File: src/rtl/truth_table_sweeper.sv
// truth_table_sweeper
//   Stimulus-and-capture wrapper for an external N_IN-input combinational
//   expression stage. On start it steps abc_o through every input
//   combination, waits SETTLE cycles after each new vector, samples s_in_i,
//   and builds the full truth table in table_o (table_o[k] = s_in_i while
//   abc_o == k) together with its population count in ones_o.
//
// Parameters
//   N_IN    number of expression inputs (1..4)
//   SETTLE  wait cycles after each new vector before sampling (1..15)
//   GOLDEN  expected truth table, used only with the golden check build
//
// Ports
//   clk         rising-edge clock
//   rst_n       asynchronous active-low reset
//   start_i     sweep request, sampled only while idle
//   abc_o       registered vector to the expression stage (MSB = a)
//   s_in_i      expression stage output
//   busy_o      high while a sweep is in progress (WAIT and SAMPLE)
//   done_o      one-cycle pulse when the table is final
//   table_o     captured truth table, 2**N_IN bits
//   ones_o      number of 1s in table_o
//   mismatch_o  final table differs from GOLDEN (golden check build only)
//
// Build option
//   TRUTH_TABLE_SWEEPER_GOLDEN_CHECK_EN  enables the GOLDEN comparison;
//   otherwise mismatch_o is tied low and GOLDEN is unused.

module truth_table_sweeper #(
    parameter int unsigned        N_IN   = 3,
    parameter int unsigned        SETTLE = 1,
    parameter logic [2**N_IN-1:0] GOLDEN = 8'h70
) (
    input  logic                 clk,
    input  logic                 rst_n,
    input  logic                 start_i,
    output logic [N_IN-1:0]      abc_o,
    input  logic                 s_in_i,
    output logic                 busy_o,
    output logic                 done_o,
    output logic [2**N_IN-1:0]   table_o,
    output logic [N_IN:0]        ones_o,
    output logic                 mismatch_o
);

    localparam int unsigned TW       = 2**N_IN;
    localparam logic [3:0]  CNT_INIT = 4'(SETTLE - 1);

    typedef enum logic [1:0] {
        S_IDLE,
        S_WAIT,
        S_SAMPLE,
        S_DONE
    } state_e;

    state_e            state_q, state_d;
    logic [N_IN-1:0]   abc_q,   abc_d;
    logic [TW-1:0]     table_q, table_d;
    logic [N_IN:0]     ones_q,  ones_d;
    logic [3:0]        cnt_q,   cnt_d;
`ifdef TRUTH_TABLE_SWEEPER_GOLDEN_CHECK_EN
    logic              mismatch_q, mismatch_d;
`endif

    // State and datapath registers
    always_ff @(posedge clk or negedge rst_n) begin
        if (!rst_n) begin
            state_q    <= S_IDLE;
            abc_q      <= '0;
            table_q    <= '0;
            ones_q     <= '0;
            cnt_q      <= '0;
`ifdef TRUTH_TABLE_SWEEPER_GOLDEN_CHECK_EN
            mismatch_q <= 1'b0;
`endif
        end else begin
            state_q    <= state_d;
            abc_q      <= abc_d;
            table_q    <= table_d;
            ones_q     <= ones_d;
            cnt_q      <= cnt_d;
`ifdef TRUTH_TABLE_SWEEPER_GOLDEN_CHECK_EN
            mismatch_q <= mismatch_d;
`endif
        end
    end

    // Next-state and datapath update
    always_comb begin
        state_d    = state_q;
        abc_d      = abc_q;
        table_d    = table_q;
        ones_d     = ones_q;
        cnt_d      = cnt_q;
`ifdef TRUTH_TABLE_SWEEPER_GOLDEN_CHECK_EN
        mismatch_d = mismatch_q;
`endif
        unique case (state_q)
            S_IDLE: begin
                if (start_i) begin
                    abc_d      = '0;
                    table_d    = '0;
                    ones_d     = '0;
                    cnt_d      = CNT_INIT;
`ifdef TRUTH_TABLE_SWEEPER_GOLDEN_CHECK_EN
                    mismatch_d = 1'b0;
`endif
                    state_d    = S_WAIT;
                end
            end
            S_WAIT: begin
                if (cnt_q == '0) begin
                    state_d = S_SAMPLE;
                end else begin
                    cnt_d = cnt_q - 4'd1;
                end
            end
            S_SAMPLE: begin
                table_d[abc_q] = s_in_i;
                ones_d         = ones_q + {{N_IN{1'b0}}, s_in_i};
                if (&abc_q) begin
                    state_d = S_DONE;
`ifdef TRUTH_TABLE_SWEEPER_GOLDEN_CHECK_EN
                    // table_d already carries the last sampled bit, so the
                    // compare result is ready alongside done.
                    mismatch_d = (table_d != GOLDEN);
`endif
                end else begin
                    abc_d   = abc_q + N_IN'(1);
                    cnt_d   = CNT_INIT;
                    state_d = S_WAIT;
                end
            end
            S_DONE: begin
                abc_d   = '0;
                state_d = S_IDLE;
            end
            default: state_d = S_IDLE;
        endcase
    end

    // Outputs
    always_comb begin
        busy_o = (state_q == S_WAIT) || (state_q == S_SAMPLE);
        done_o = (state_q == S_DONE);
    end

    assign abc_o   = abc_q;
    assign table_o = table_q;
    assign ones_o  = ones_q;

`ifdef TRUTH_TABLE_SWEEPER_GOLDEN_CHECK_EN
    assign mismatch_o = mismatch_q;
`else
    assign mismatch_o = 1'b0;
`endif

endmodule

File: config.mk
export PLATFORM = ihp-sg13g2
export DESIGN_NAME = truth_table_sweeper
export DESIGN_NICKNAME = d
export VERILOG_FILES = /design/src/rtl/truth_table_sweeper.sv
export SDC_FILE = /design/constraint.sdc
export NUM_CORES = 1
export LEC_CHECK = 0
export ABC_AREA = 1
export BUFFER_PORTS_ARGS = -buffer_cell sg13g2_buf_2
export CELL_PAD_IN_SITES_DETAIL_PLACEMENT = 0
export CELL_PAD_IN_SITES_GLOBAL_PLACEMENT = 1
export CORE_AREA = 18 18 91 94
export CTS_BUF_LIST = sg13g2_buf_4
export CTS_CLUSTER_SIZE = 4
export DETAILED_ROUTE_END_ITERATION = 7
export DIE_AREA = 0 0 109 112
export PLACE_DENSITY = 0.74
export SETUP_SLACK_MARGIN = 0.05
export SLEW_MARGIN = 20
export SYNTH_ARGS = -nofsm -noshare
export SYNTH_HDL_FRONTEND = slang
export SYNTH_SLANG_ARGS = --single-unit
File: constraint.sdc
create_clock -name clk -period 0.8 [get_ports clk]
set_input_delay 0.16 -clock clk [delete_from_list [all_inputs] [get_ports clk]]
set_output_delay 0.16 -clock clk [all_outputs]
set_load 0.1 [all_outputs]
# Word-level counts from Yosys, hierarchy flattened
# Cells that the tools add are included.
word_totals:
  reg_bits: 21
  wordCells: 46
classes:
  n_addsub: 3
  order_cmp: 2
  n_eq_ne: 7
  n_mux: 17
  reduce_logical: 12
op_table:
  columns: ["op", "n"]
  rows:
  - ["8-bit case mux with 2 select lines", 1]
  - ["4-bit 2-to-1 mux", 3]
  - ["4-bit case mux with 3 select lines", 1]
  - ["3-bit case mux with 3 select lines", 1]
  - ["8-bit bitwise mux", 1]
  - ["8-bit 2-to-1 mux", 1]
  - ["2-bit != test (second input constant)", 4]
  - ["2-bit case mux with 4 select lines", 1]
  - ["4-bit case mux with 2 select lines", 1]
  - ["2-bit 2-to-1 mux", 3]
  - ["3-bit 2-to-1 mux", 2]
  - ["3-bit AND reduction", 2]
  - ["3-bit nonzero test", 2]
  - ["4-bit by 1-bit adder with 4-bit output", 1]
  - ["2-bit == test (second input constant)", 2]
  - ["4-bit zero test", 1]
  - ["3-bit by 4-bit less-than comparator with 1-bit output (second input constant)", 1]
  - ["2-bit AND reduction", 2]
  - ["4-bit AND reduction", 1]
  - ["4-bit by 1-bit subtractor with 4-bit output (second input constant)", 1]
  - ["3-bit by 1-bit adder with 3-bit output (second input constant)", 1]
  - ["1-bit demux with 3-bit select", 1]
  - ["3-bit by 1-bit greater-or-equal comparator with 1-bit output (second input constant)", 1]
  - ["2-bit by 1-bit == test with 1-bit output (second input constant)", 1]
  - ["other kinds (5)", 5]

# Logic depth before layout (Yosys ltp)
# Gate-level depths: netlist (run 1).
depth:
  word_depth: 6
  depth_mapped: 8
  depth_no_buf: 8

# Worst setup path after synthesis (run 1)
# No wires, ideal clock.
synth_path:
  path_type: "reg2out"
  from: "register state_q[0]"
  to: "output port busy_o"
  t_arrival_ns: 1.311
  t_required_ns: 0.640
  slack_ns: -0.671
  path_stages_with_launch: 4
  n_path_buf: 0
  cell_sequence: "dfrbpq_1 nand2_1 inv_1 nor2_1"
synth_via:
  elab_chain_len: 2
synth_lines:
  columns: ["item", "line_no", "rtl"]
  rows:
  - ["from (decl)", "56", "state_e state_q, state_d;"]
  - ["from (signal assigned)", "77", "state_q <= state_d;"]
  - ["2-bit by 1-bit == test with 1-bit output / 2-bit == test (equally long branches)", "144", "busy_o = (state_q == S_WAIT) || (state_q == S_SAMPLE);"]
  - ["1-bit logical OR *", "144", null]
  - ["to (decl)", "39", "output logic busy_o,"]
# Mark *: on every way between the ends. The rest lies on a longest branch, timed or not.

# Worst setup path after layout (run 1)
# Same ends and word-level chain as after synthesis.

==> metrics.csv, run 1 <==
stage,metric,value,unit
run_status,run_status,"complete, but fails checks",
run_status,violations,negative setup slack,
die,start_util,39.0,%
sta,maxSlewHeadroom,93.7,%
yosys,synth_sequential_area_ratio,50.7,%
power_and_ir_drop,power.density_cell_area,1680,nW/µm²
power_and_ir_drop,fin_total_pwr,5.06,mW
placement,placement.setup.worst_slack,-51.9,ps
global_routing,via_count_of_the_first_global_routing_pass,1094,
setup_path,endpoint_kind,output port,
yosys,post_synth_instance_area,2030,µm²
global_routing,grt.overflow.total,0,
setup_path,critical_path_arrival,730,ps
setup_path,critical_path_buf_inv_count,2,
global_routing,globalRoute.busiestLayer,Metal2,
cts,cts.sinks,21,
layout,commonest_cells_after_routing_fill_and_taps_aside,"23 x nand2_2, 23 x buf_1, 22 x nand2_1",
die,die_width,109,µm
job,cap_violations,0,
layout,diodes,0,
setup_path,critical_path.top_delay_family,flip-flops,
die,fp.coreArea,5210,µm²
yosys,syn_area_per_cell,14.3,µm²
die,boundaryPins,22,
yosys,synthDominantAreaCellType,dfrbpq_1,
setup_path,critical_path_cell_count,4,
sta,worst_hold_slack,229,ps
die,row_count,19,
global_routing,gr-usage-metal2,13.8,%
yosys,ys_seq_elements,21,
placement,portBuffers,20,
placement,place.gp.congestion,0.462,
route,ant_nets,0,
setup_path,worst_path_largest_cell_delay,220,ps
setup_path,crit_path_end,busy_o,
die,design.die.area,12200,µm²
power_and_ir_drop,vdd_ir_drop_max,12.7,mV
cts,cts_tree,done,
global_routing,grt_max_degree,9,
route,dr.first_iter.drc_count,56,
sta,worst-slew-pin-transition,159,ps
sta,setup_viol_count_final,19,
setup_path,crit_required,640,ps
cts,cts-buffers-inserted,5,
setup_path,worstRegToRegCells,7,
setup_path,timing.rr.end,ones_o[3],
sta,maxSlewViolCount,0,
setup_path,crit_start,state_q[0],
layout,layoutNonFillerInstCount,203,
setup_path,regToRegSetupSlack,-60,ps
layout,layout-area-overhead-vs-synth,48.0,%
setup_path,crit_slowest_cell,dfrbpq_2,
route,postRouteWirelength,4110,µm
layout,fill_cells,288,
sta,setup_repair_after_global_routing_missed_its_margin,yes,
sta,layout_setup_ws,-86.5,ps
route,vias_per_cell,5.44,
setup_path,cell_chain_critical_path,nand2_2 > inv_8 > nor2_2 > buf_8,
die,num_tap_cells,0,
placement,placedCellCount,178,
sta,timing.final.crit_period,887,ps
setup_path,cp_max_fo,4,
sta,clock.fmax,1130,MHz
yosys,yosysWarnings,1,
yosys,synth_cell_types,19,
route,detail_route.first_pass.iterations,4,
cts,clock_tree.buffer_depth,2,
route,routed_wire_length_per_instance,20.2,µm
cts,clk_transition_reported_paths,50,ps
route,detail_route.drc_violations,0,
sta,period_share,111,%
global_routing,metal3_usage,6.64,%
cts,clk-insertion-delay-late,190,ps
yosys,ys_top_cells_by_area,"dfrbpq_1 51%, nand2_1 13%, o21ai_1 6.3%",
sta,clock-skew-final,2.55,ps
global_routing,grt_pass1_wl,6550,µm
yosys,synth.net_count,146,
yosys,syn-instance-count,142,
cts,clockRootBuffer,buf_4,
route,vias,1105,
setup_path,path_class,reg -> out,
layout,proportion_of_layout_cells_with_a_drive_suffix_above_1,43.3,%
die,die_y,112,µm
placement,place_hpwl,3010,µm
min_path,hp-class,in -> async,
sta,timing.final.hold_violations,0,
setup_path,crit-reg2reg-launch,state_q[1],
yosys,synthDominantCellAreaShare,50.7,%
layout,num-nets-final,206,
cts,cts_max_level,2,
setup_path,startpoint_type,flip-flop,
global_routing,grt_antenna_before_repair,0,
power_and_ir_drop,leakagePower,161,nW
global_routing,grt.total_usage,4.83,%
global_routing,grt.metal4_usage,0,%
sta,drv_fanout,0,
registers in the layout, summed over array words and instances (netlist names):
register  cells
cnt_q         4
ones_o        4
table_o       8
abc_o         3
state_q       2
power breakdown:
part	switching, mW	internal, mW
clock network	0.252	0.242
registers	0.159	1.82
logic	1.57	1.02
total	1.98	3.08
cell type report:
type	count	area [µm²]	area share (%)
clock buffers	5	72.6	2.42
flip-flops and latches	21	1040	34.7
tie cells	1	7.26	0.242
inverters	17	118	3.93
clock inverters	3	16.3	0.543
repair buffers	54	766	25.5
multi-input cells	102	982	32.7
kinds of logic (layout without fill, tap and decap cells):
| family | after synthesis | after routing | synth area share [%] |
|---|---|---|---|
| flip-flops | 21 | 21 | 50.7 |
| XOR/XNOR | 1 | 1 | 0.715 |
| other | 1 | 1 | 0.357 |
| AND/OR/NAND/NOR | 80 | 80 | 33.6 |
| AO/OA/AOI/OAI | 21 | 21 | 9.38 |
| buffers and inverters | 18 | 79 | 5.27 |
how the worst min path moves through the flow:
stage | startpoint | end | slack (ps)
floorplan | rst_n | cnt_q[0] | 260
global placement | table_o[4] | table_o[4] | 280
detailed placement | table_o[1] | table_o[1] | 290
CTS | rst_n | ones_o[1] | 230
global route | rst_n | ones_o[1] | 230
finish | rst_n | ones_o[1] | 230
synth_stat cells, drive strengths merged:
| cell | count |
|---|---|
| nand2 | 45 |
| dfrbpq | 21 |
| inv | 17 |
| nor2 | 15 |
| o21ai | 14 |
| nand3 | 10 |
| a21oi | 7 |
| nor3 | 6 |
| nand2b | 2 |
| and2 | 1 |
| buf | 1 |
| nor2b | 1 |
| tielo | 1 |
| xor2 | 1 |
what timing repair did:
item,4_1_cts,5_1_grt
pin swaps,7,10
hold buffers,0,0
setup buffers,7,10
setup endpoints to repair,37,32
gates resized for setup,27,29
per-layer routing:
metal   vias up  wire, µm
Metal1      589         -
Metal2      498      2510
Metal3       18      1530
Metal4        0        63
Metal5        -         0
stage by stage:
stage                     utilization (%)  instance area (µm²)  setup TNS (ps)
after global routing                 57.7                 3000           -2250
after floorplan                         -                 2080            -965
after CTS                            52.7                 2740            -778
final                                57.7                 3000            -757
after detailed placement             47.1                 2450            -469
after global placement               47.1                 2450           -53.9
No activity file was read; power rests on OpenSTA's default activity.
==> run 2, diff against run 1 <==
--- a/config.mk
+++ b/config.mk
@@ -14,6 +14,7 @@
 export CTS_CLUSTER_SIZE = 4
 export DETAILED_ROUTE_END_ITERATION = 7
 export DIE_AREA = 0 0 109 112
+export MAX_ROUTING_LAYER = Metal4
 export PLACE_DENSITY = 0.74
 export SETUP_SLACK_MARGIN = 0.05
 export SLEW_MARGIN = 20
==> run 2 against run 1 <==
Against the previous run:
- the run still ends with negative setup slack unresolved
- first-iteration DRC count is 3.6% higher
- count of clock-buffer cells in the layout stayed put
- clock power hardly changed
- cell area is 0.12% lower
- cell count is 0.49% lower
- clock skew is 4.0 ps higher
- sequential share of layout area hardly changed
- register-to-register slack hardly changed
- core utilization is 0.070 points lower
- maximum frequency is 0.20% higher
- critical endpoint unchanged
- highest routed layer unchanged
==> metrics.csv, run 2 (same netlist as run 1, synthesis figures left out) <==
stage,metric,value,unit
die,fp.coreArea,5210,µm²
layout,proportion_of_layout_cells_with_a_drive_suffix_above_1,41.1,%
cts,cts_tree,done,
cts,clk-insertion-delay-late,200,ps
die,row_count,19,
route,postRouteWirelength,4110,µm
route,dr.first_iter.drc_count,58,
route,detail_route.first_pass.iterations,4,
setup_path,cell_chain_critical_path,nand2_2 > inv_8 > nor2_2 > buf_8,
cts,clk_transition_reported_paths,50,ps
layout,num-nets-final,205,
cts,clockRootBuffer,buf_4,
job,cap_violations,0,
setup_path,cp_max_fo,4,
sta,clock-skew-final,6.51,ps
placement,place_hpwl,3010,µm
layout,layout.cells.most_common,buf_1,
setup_path,endpoint_kind,output port,
layout,postLayoutCellArea,3000,µm²
sta,worst_hold_slack,227,ps
setup_path,critical_path_arrival,720,ps
setup_path,critical_path_buf_inv_count,2,
placement,place.gp.congestion,0.570,
route,ant_nets,0,
sta,maxSlewViolCount,0,
sta,setup-tns-final,-785,ps
sta,timing.final.hold_violations,0,
global_routing,grt_max_degree,9,
run_status,violations,negative setup slack,
power_and_ir_drop,vdd_ir_drop_max,12.6,mV
cts,cts_max_level,2,
cts,holdBufCountCts,0,
layout,post-route-util,57.7,%
setup_path,crit_required,640,ps
placement,portBuffers,20,
sta,drv_fanout,0,
placement,placed_cell_area,2450,µm²
die,die_y,112,µm
min_path,hp-class,in -> async,
sta,timing.final.crit_period,885,ps
sta,maxSlewHeadroom,93.7,%
run_status,run_status,"complete, but fails checks",
sta,period_share,111,%
die,boundaryPins,22,
global_routing,grt.total_usage,6.80,%
route,detail_route.drc_violations,0,
setup_path,path_class,reg -> out,
layout,diodes,0,
route,routed_wire_length_per_instance,20.4,µm
layout,commonest_cells_after_routing_fill_and_taps_aside,"24 x buf_1, 23 x nand2_1, 22 x nand2_2, 16 x inv_1",
layout,largest_reg_flops,8,
die,num_tap_cells,0,
route,vias,1102,
setup_path,worst_path_largest_cell_delay,220,ps
sta,setup_repair_after_global_routing_missed_its_margin,yes,
global_routing,grt.overflow.total,0,
placement,placement.setup.worst_slack,-51.9,ps
setup_path,startpoint_type,flip-flop,
cts,cts-buffers-inserted,5,
sta,clock.fmax,1130,MHz
die,start_util,39.0,%
setup_path,critical_path.top_delay_family,flip-flops,
power_and_ir_drop,leakagePower,161,nW
setup_path,crit_slowest_cell,dfrbpq_2,
sta,worst-slew-pin-transition,159,ps
layout,layout-area-overhead-vs-synth,47.8,%
sta,setup_viol_count_final,20,
global_routing,via_count_of_the_first_global_routing_pass,1104,
global_routing,grt_pass1_wl,6570,µm
global_routing,grt_antenna_before_repair,0,
cts,cts.sinks,21,
sta,layout_setup_ws,-84.7,ps
die,design.die.area,12200,µm²
cts,clock_tree.buffer_depth,2,
route,vias_per_cell,5.46,
power_and_ir_drop,power.density_cell_area,1680,nW/µm²
die,die_width,109,µm
## run 2: cell type report
type                            count  area [µm²]
Inverter                           17         114
Timing Repair Buffer               53         769
Sequential cell                    21        1040
Clock buffer                        5        72.6
Multi-Input combinational cell    102         978
Fill cell                         290        2200
Tie cell                            1        7.26
Clock inverter                      3        16.3
## run 2: routing by layer
layer   GRT usage (%)  part of all wire (%)  up-vias  wire (µm)
Metal2           13.9                    60      480       2470
Metal5              -                     0        -          0
Metal4              0                   3.0        0        125
Metal3           6.61                    37       34       1520
Metal1              -                     -      588          -
## run 2: path summary, 6_finish.rpt
check                        endpoint  startpoint  slack (ps)  cells past startpoint
max in group asynchronous    cnt_q[1]       rst_n         390                      2
setup reg to reg             cnt_q[1]  state_q[0]         -60                      6
hold / removal              ones_o[1]       rst_n         230                      1
hold reg to reg            table_o[0]  table_o[0]         300                      2
setup / recovery               busy_o  state_q[0]         -80                      4
min in group clk           table_o[7]     start_i         250                      4
## run 2: repair_timing
item	4_1_cts	5_1_grt
pin swaps	7	6
gates resized for setup	27	25
setup endpoints to repair	37	32
setup buffers	7	9
## run 2: worst register-to-register path: stages, from the launching register on
cell      delay, ps
dfrbpq_2        220
buf_1           130
nand2_2          70
buf_4            90
nor2_1           70
nand3_1         110
nand2_2          50
## run 2: per-stage QoR
stage | power [mW] | std cells
finish | 5.04 | 202
detailed placement | 3.95 | 178
global placement | 3.93 | 178
CTS | 4.69 | 193
global route | 5.32 | 202
floorplan | 3.39 | 142
## run 2: report_power, final
part / internal (mW) / switching [mW] / total [mW]
Combinational: 1.01 / 1.56 / 2.56
Clock: 0.242 / 0.250 / 0.492
Sequential: 1.82 / 0.163 / 1.99
==> run 3, diff against run 2 <==
--- a/config.mk
+++ b/config.mk
@@ -5,17 +5,16 @@
 export SDC_FILE = /design/constraint.sdc
 export NUM_CORES = 1
 export LEC_CHECK = 0
-export ABC_AREA = 1
 export BUFFER_PORTS_ARGS = -buffer_cell sg13g2_buf_2
 export CELL_PAD_IN_SITES_DETAIL_PLACEMENT = 0
 export CELL_PAD_IN_SITES_GLOBAL_PLACEMENT = 1
-export CORE_AREA = 18 18 91 94
+export CORE_AREA = 18 18 93 96
 export CTS_BUF_LIST = sg13g2_buf_4
 export CTS_CLUSTER_SIZE = 4
 export DETAILED_ROUTE_END_ITERATION = 7
-export DIE_AREA = 0 0 109 112
+export DIE_AREA = 0 0 111 114
 export MAX_ROUTING_LAYER = Metal4
-export PLACE_DENSITY = 0.74
+export PLACE_DENSITY = 0.73
 export SETUP_SLACK_MARGIN = 0.05
 export SLEW_MARGIN = 20
 export SYNTH_ARGS = -nofsm -noshare
==> run 3 against run 2 <==
Against the previous run:
- the run still ends with negative setup slack unresolved
- combinational power up 6%
- synthesized cell count is 5.6% lower
- register-to-register slack worse by 70 ps
- non-clock buffer count rose by 16
- highest routed layer unchanged
- largest power group unchanged
- die area rose by 3.7%
- sequential share of layout area down 2.0 points
- hold slack worse by 45 ps
- largest cell class is now multi-input combinational cells
- cell count decreased by 0.50%
- global-route usage grew 0.36 points
- power increased by 3.1%
- critical path depth grew 2
==> metrics.csv, run 3 <==
stage,metric,value,unit
placement,place.gp.congestion,0.559,
die,die_width,111,µm
sta,worst-slew-pin-transition,227,ps
cts,cts_max_level,2,
yosys,ys_top_cells_by_area,"dfrbpq_1 47%, mux2_1 8.2%, o21ai_1 5.8%",
route,metal4_length,51,µm
power_and_ir_drop,vdd_ir_drop_max,13.0,mV
power_and_ir_drop,power.density_cell_area,1630,nW/µm²
cts,cts.sinks,21,
sta,timing.final.hold_violations,0,
layout,diodes,0,
setup_path,cp_max_fo,5,
power_and_ir_drop,leakagePower,180,nW
sta,clock.fmax,1080,MHz
route,postRouteWirelength,4560,µm
layout,post-route-util,56.6,%
yosys,synth.net_count,138,
yosys,synthDominantCellAreaShare,46.7,%
layout,multi_input_area,1060,µm²
setup_path,path_class,reg -> reg,
cts,clk_transition_reported_paths,50,ps
layout,layout.cells.most_common,buf_1,
die,die_y,114,µm
cts,cts_tree,done,
layout,seq_cell_area,1050,µm²
sta,layout_setup_ws,-130,ps
sta,worst_hold_slack,182,ps
sta,period_share,116,%
cts,cts-buffers-inserted,5,
setup_path,worst_path_largest_cell_delay,220,ps
setup_path,worst_path_most_repeated_cell,buf_8,
yosys,synth_cell_types,28,
yosys,synthDominantAreaCellType,dfrbpq_1,
die,fp.coreArea,5620,µm²
sta,timing.final.crit_period,930,ps
setup_path,crit_required,870,ps
placement,placedCellCount,172,
global_routing,grt.total_usage,7.16,%
global_routing,grt.overflow.total,0,
route,detail_route.first_pass.iterations,4,
sta,setup_repair_after_global_routing_missed_its_margin,yes,
sta,maxSlewViolCount,0,
layout,layoutNonFillerInstCount,201,
sta,drv_fanout,0,
setup_path,critical_path.top_delay_family,buffers and inverters,
setup_path,endpoint_kind,flip-flop,
route,routed_wire_length_per_instance,22.7,µm
placement,portBuffers,20,
min_path,hp-class,in -> reg,
global_routing,grt_pass1_wl,7210,µm
cts,clk-insertion-delay-late,190,ps
setup_path,crit_slowest_cell,dfrbpq_2,
route,vias_per_cell,5.57,
sta,setup_viol_count_final,20,
route,detail_route.drc_violations,0,
die,row_count,20,
global_routing,grt_antenna_before_repair,0,
run_status,violations,negative setup slack,
sta,clock-skew-final,4.27,ps
layout,commonest_cells_after_routing_fill_and_taps_aside,"34 x buf_1, 16 x inv_1, 15 x buf_4, 14 x o21ai_1",
yosys,postSynth.topFlopCell,dfrbpq_1,
yosys,synth_commonest_cells,"21 x dfrbpq_1, 14 x inv_1, 14 x o21ai_1",
global_routing,grt_max_degree,9,
route,dr.first_iter.drc_count,39,
sta,maxSlewHeadroom,90.9,%
die,num_tap_cells,0,
placement,placement.setup.worst_slack,-63.4,ps
setup_path,critical_path_arrival,1000,ps
setup_path,critical_path_buf_inv_count,4,
layout,proportion_of_layout_cells_with_a_drive_suffix_above_1,37.8,%
yosys,synth_sequential_area_ratio,46.7,%
layout,largest_reg_flops,8,
die,boundaryPins,22,
route,metal2_length,2830,µm
cts,clockRootBuffer,buf_4,
layout,fill_cells,304,
cts,holdBufCountCts,0,
die,design.die.area,12700,µm²
setup_path,cell_chain_critical_path,buf_8 > buf_2 > buf_8 > inv_1 > or4_1 > nand3_1,
yosys,ys_seq_elements,21,
run_status,run_status,"complete, but fails checks",
yosys,syn-instance-count,134,
layout,num-nets-final,204,
global_routing,via_count_of_the_first_global_routing_pass,1152,
route,metal3_wirelength,1680,µm
yosys,syn_area_per_cell,16.4,µm²
route,vias,1120,
cts,clock_tree.buffer_depth,2,
yosys,post-synth-top-count-cell,dfrbpq_1,
setup_path,startpoint_type,flip-flop,
placement,place_hpwl,3170,µm
job,cap_violations,0,
yosys,post_synth_instance_area,2200,µm²
yosys,yosysWarnings,1,
route,ant_nets,0,
die,start_util,39.2,%
layout,layout-area-overhead-vs-synth,44.6,%
## run 3: changes by cell type in the layout (fill, tap and decap cells not counted), moves of 3 or more
cell / change
nand2_1: -21
nand2_2: -18
buf_1: +10
mux2_1: +10
buf_2: +5
nand2b_1: +5
nor2_1: -5
a21oi_2: +4
nor2_2: -4
or2_1: +3
or4_1: +3
## run 3: worst paths after layout
check                      cells past startpoint  slack (ps)        from          to
max reg2reg                                    6        -130  state_q[1]   ones_o[2]
max                                            6        -130  state_q[1]   ones_o[2]
min                                            2         180     start_i    abc_o[2]
min in group asynchronous                      1         230       rst_n    cnt_q[3]
max in group asynchronous                      2         390       rst_n  table_o[4]
min reg2reg                                    2         300    cnt_q[3]    cnt_q[3]
## run 3: report_power, final
group,switching [mW],internal (mW)
combinational,1.53,1.19
clock,0.248,0.242
sequential,0.208,1.78
total,1.98,3.21
## run 3: final cells by class
| cell class | count | area share (%) |
|---|---|---|
| tie cells | 1 | 0.228 |
| multi-input cells | 88 | 33.3 |
| inverters | 14 | 2.56 |
| flip-flops and latches | 21 | 32.8 |
| clock buffers | 5 | 2.28 |
| clock inverters | 3 | 0.513 |
| repair buffers | 69 | 28.3 |
## run 3: cells by family after synthesis
kind of cell           after synthesis  synth area share, %
muxes                               10                 8.24
and+or+nand+nor                     51                 23.0
buffers and inverters               24                 9.97
DFF                                 21                 46.7
other                                1                0.329
AOI/OAI and AO/OA                   27                 11.8
## run 3: repair_timing
| action | in CTS | in global routing |
|---|---|---|
| setup endpoints to repair | 36 | 28 |
| pin swaps | 8 | 6 |
| resized for setup | 42 | 12 |
| setup buffers | 10 | 11 |
## run 3: per-stage QoR
step                      instance area, µm²  TNS, ps  power (mW)
final                                   3190    -1390        5.20
after global routing                    3190    -2590        5.42
after CTS                               3030    -1140        4.96
after detailed placement                2610     -476        4.10
after global placement                  2610     -214        4.08
after floorplan                         2300    -1620        3.62
## run 3: metal layers
layer / track usage, % / vias up / part of all wire (%)
Metal3: 6.85 / 20 / 37
Metal2: 14.8 / 493 / 62
Metal5: - / - / 0
Metal4: 0 / 0 / 1.1
Metal1: - / 607 / -
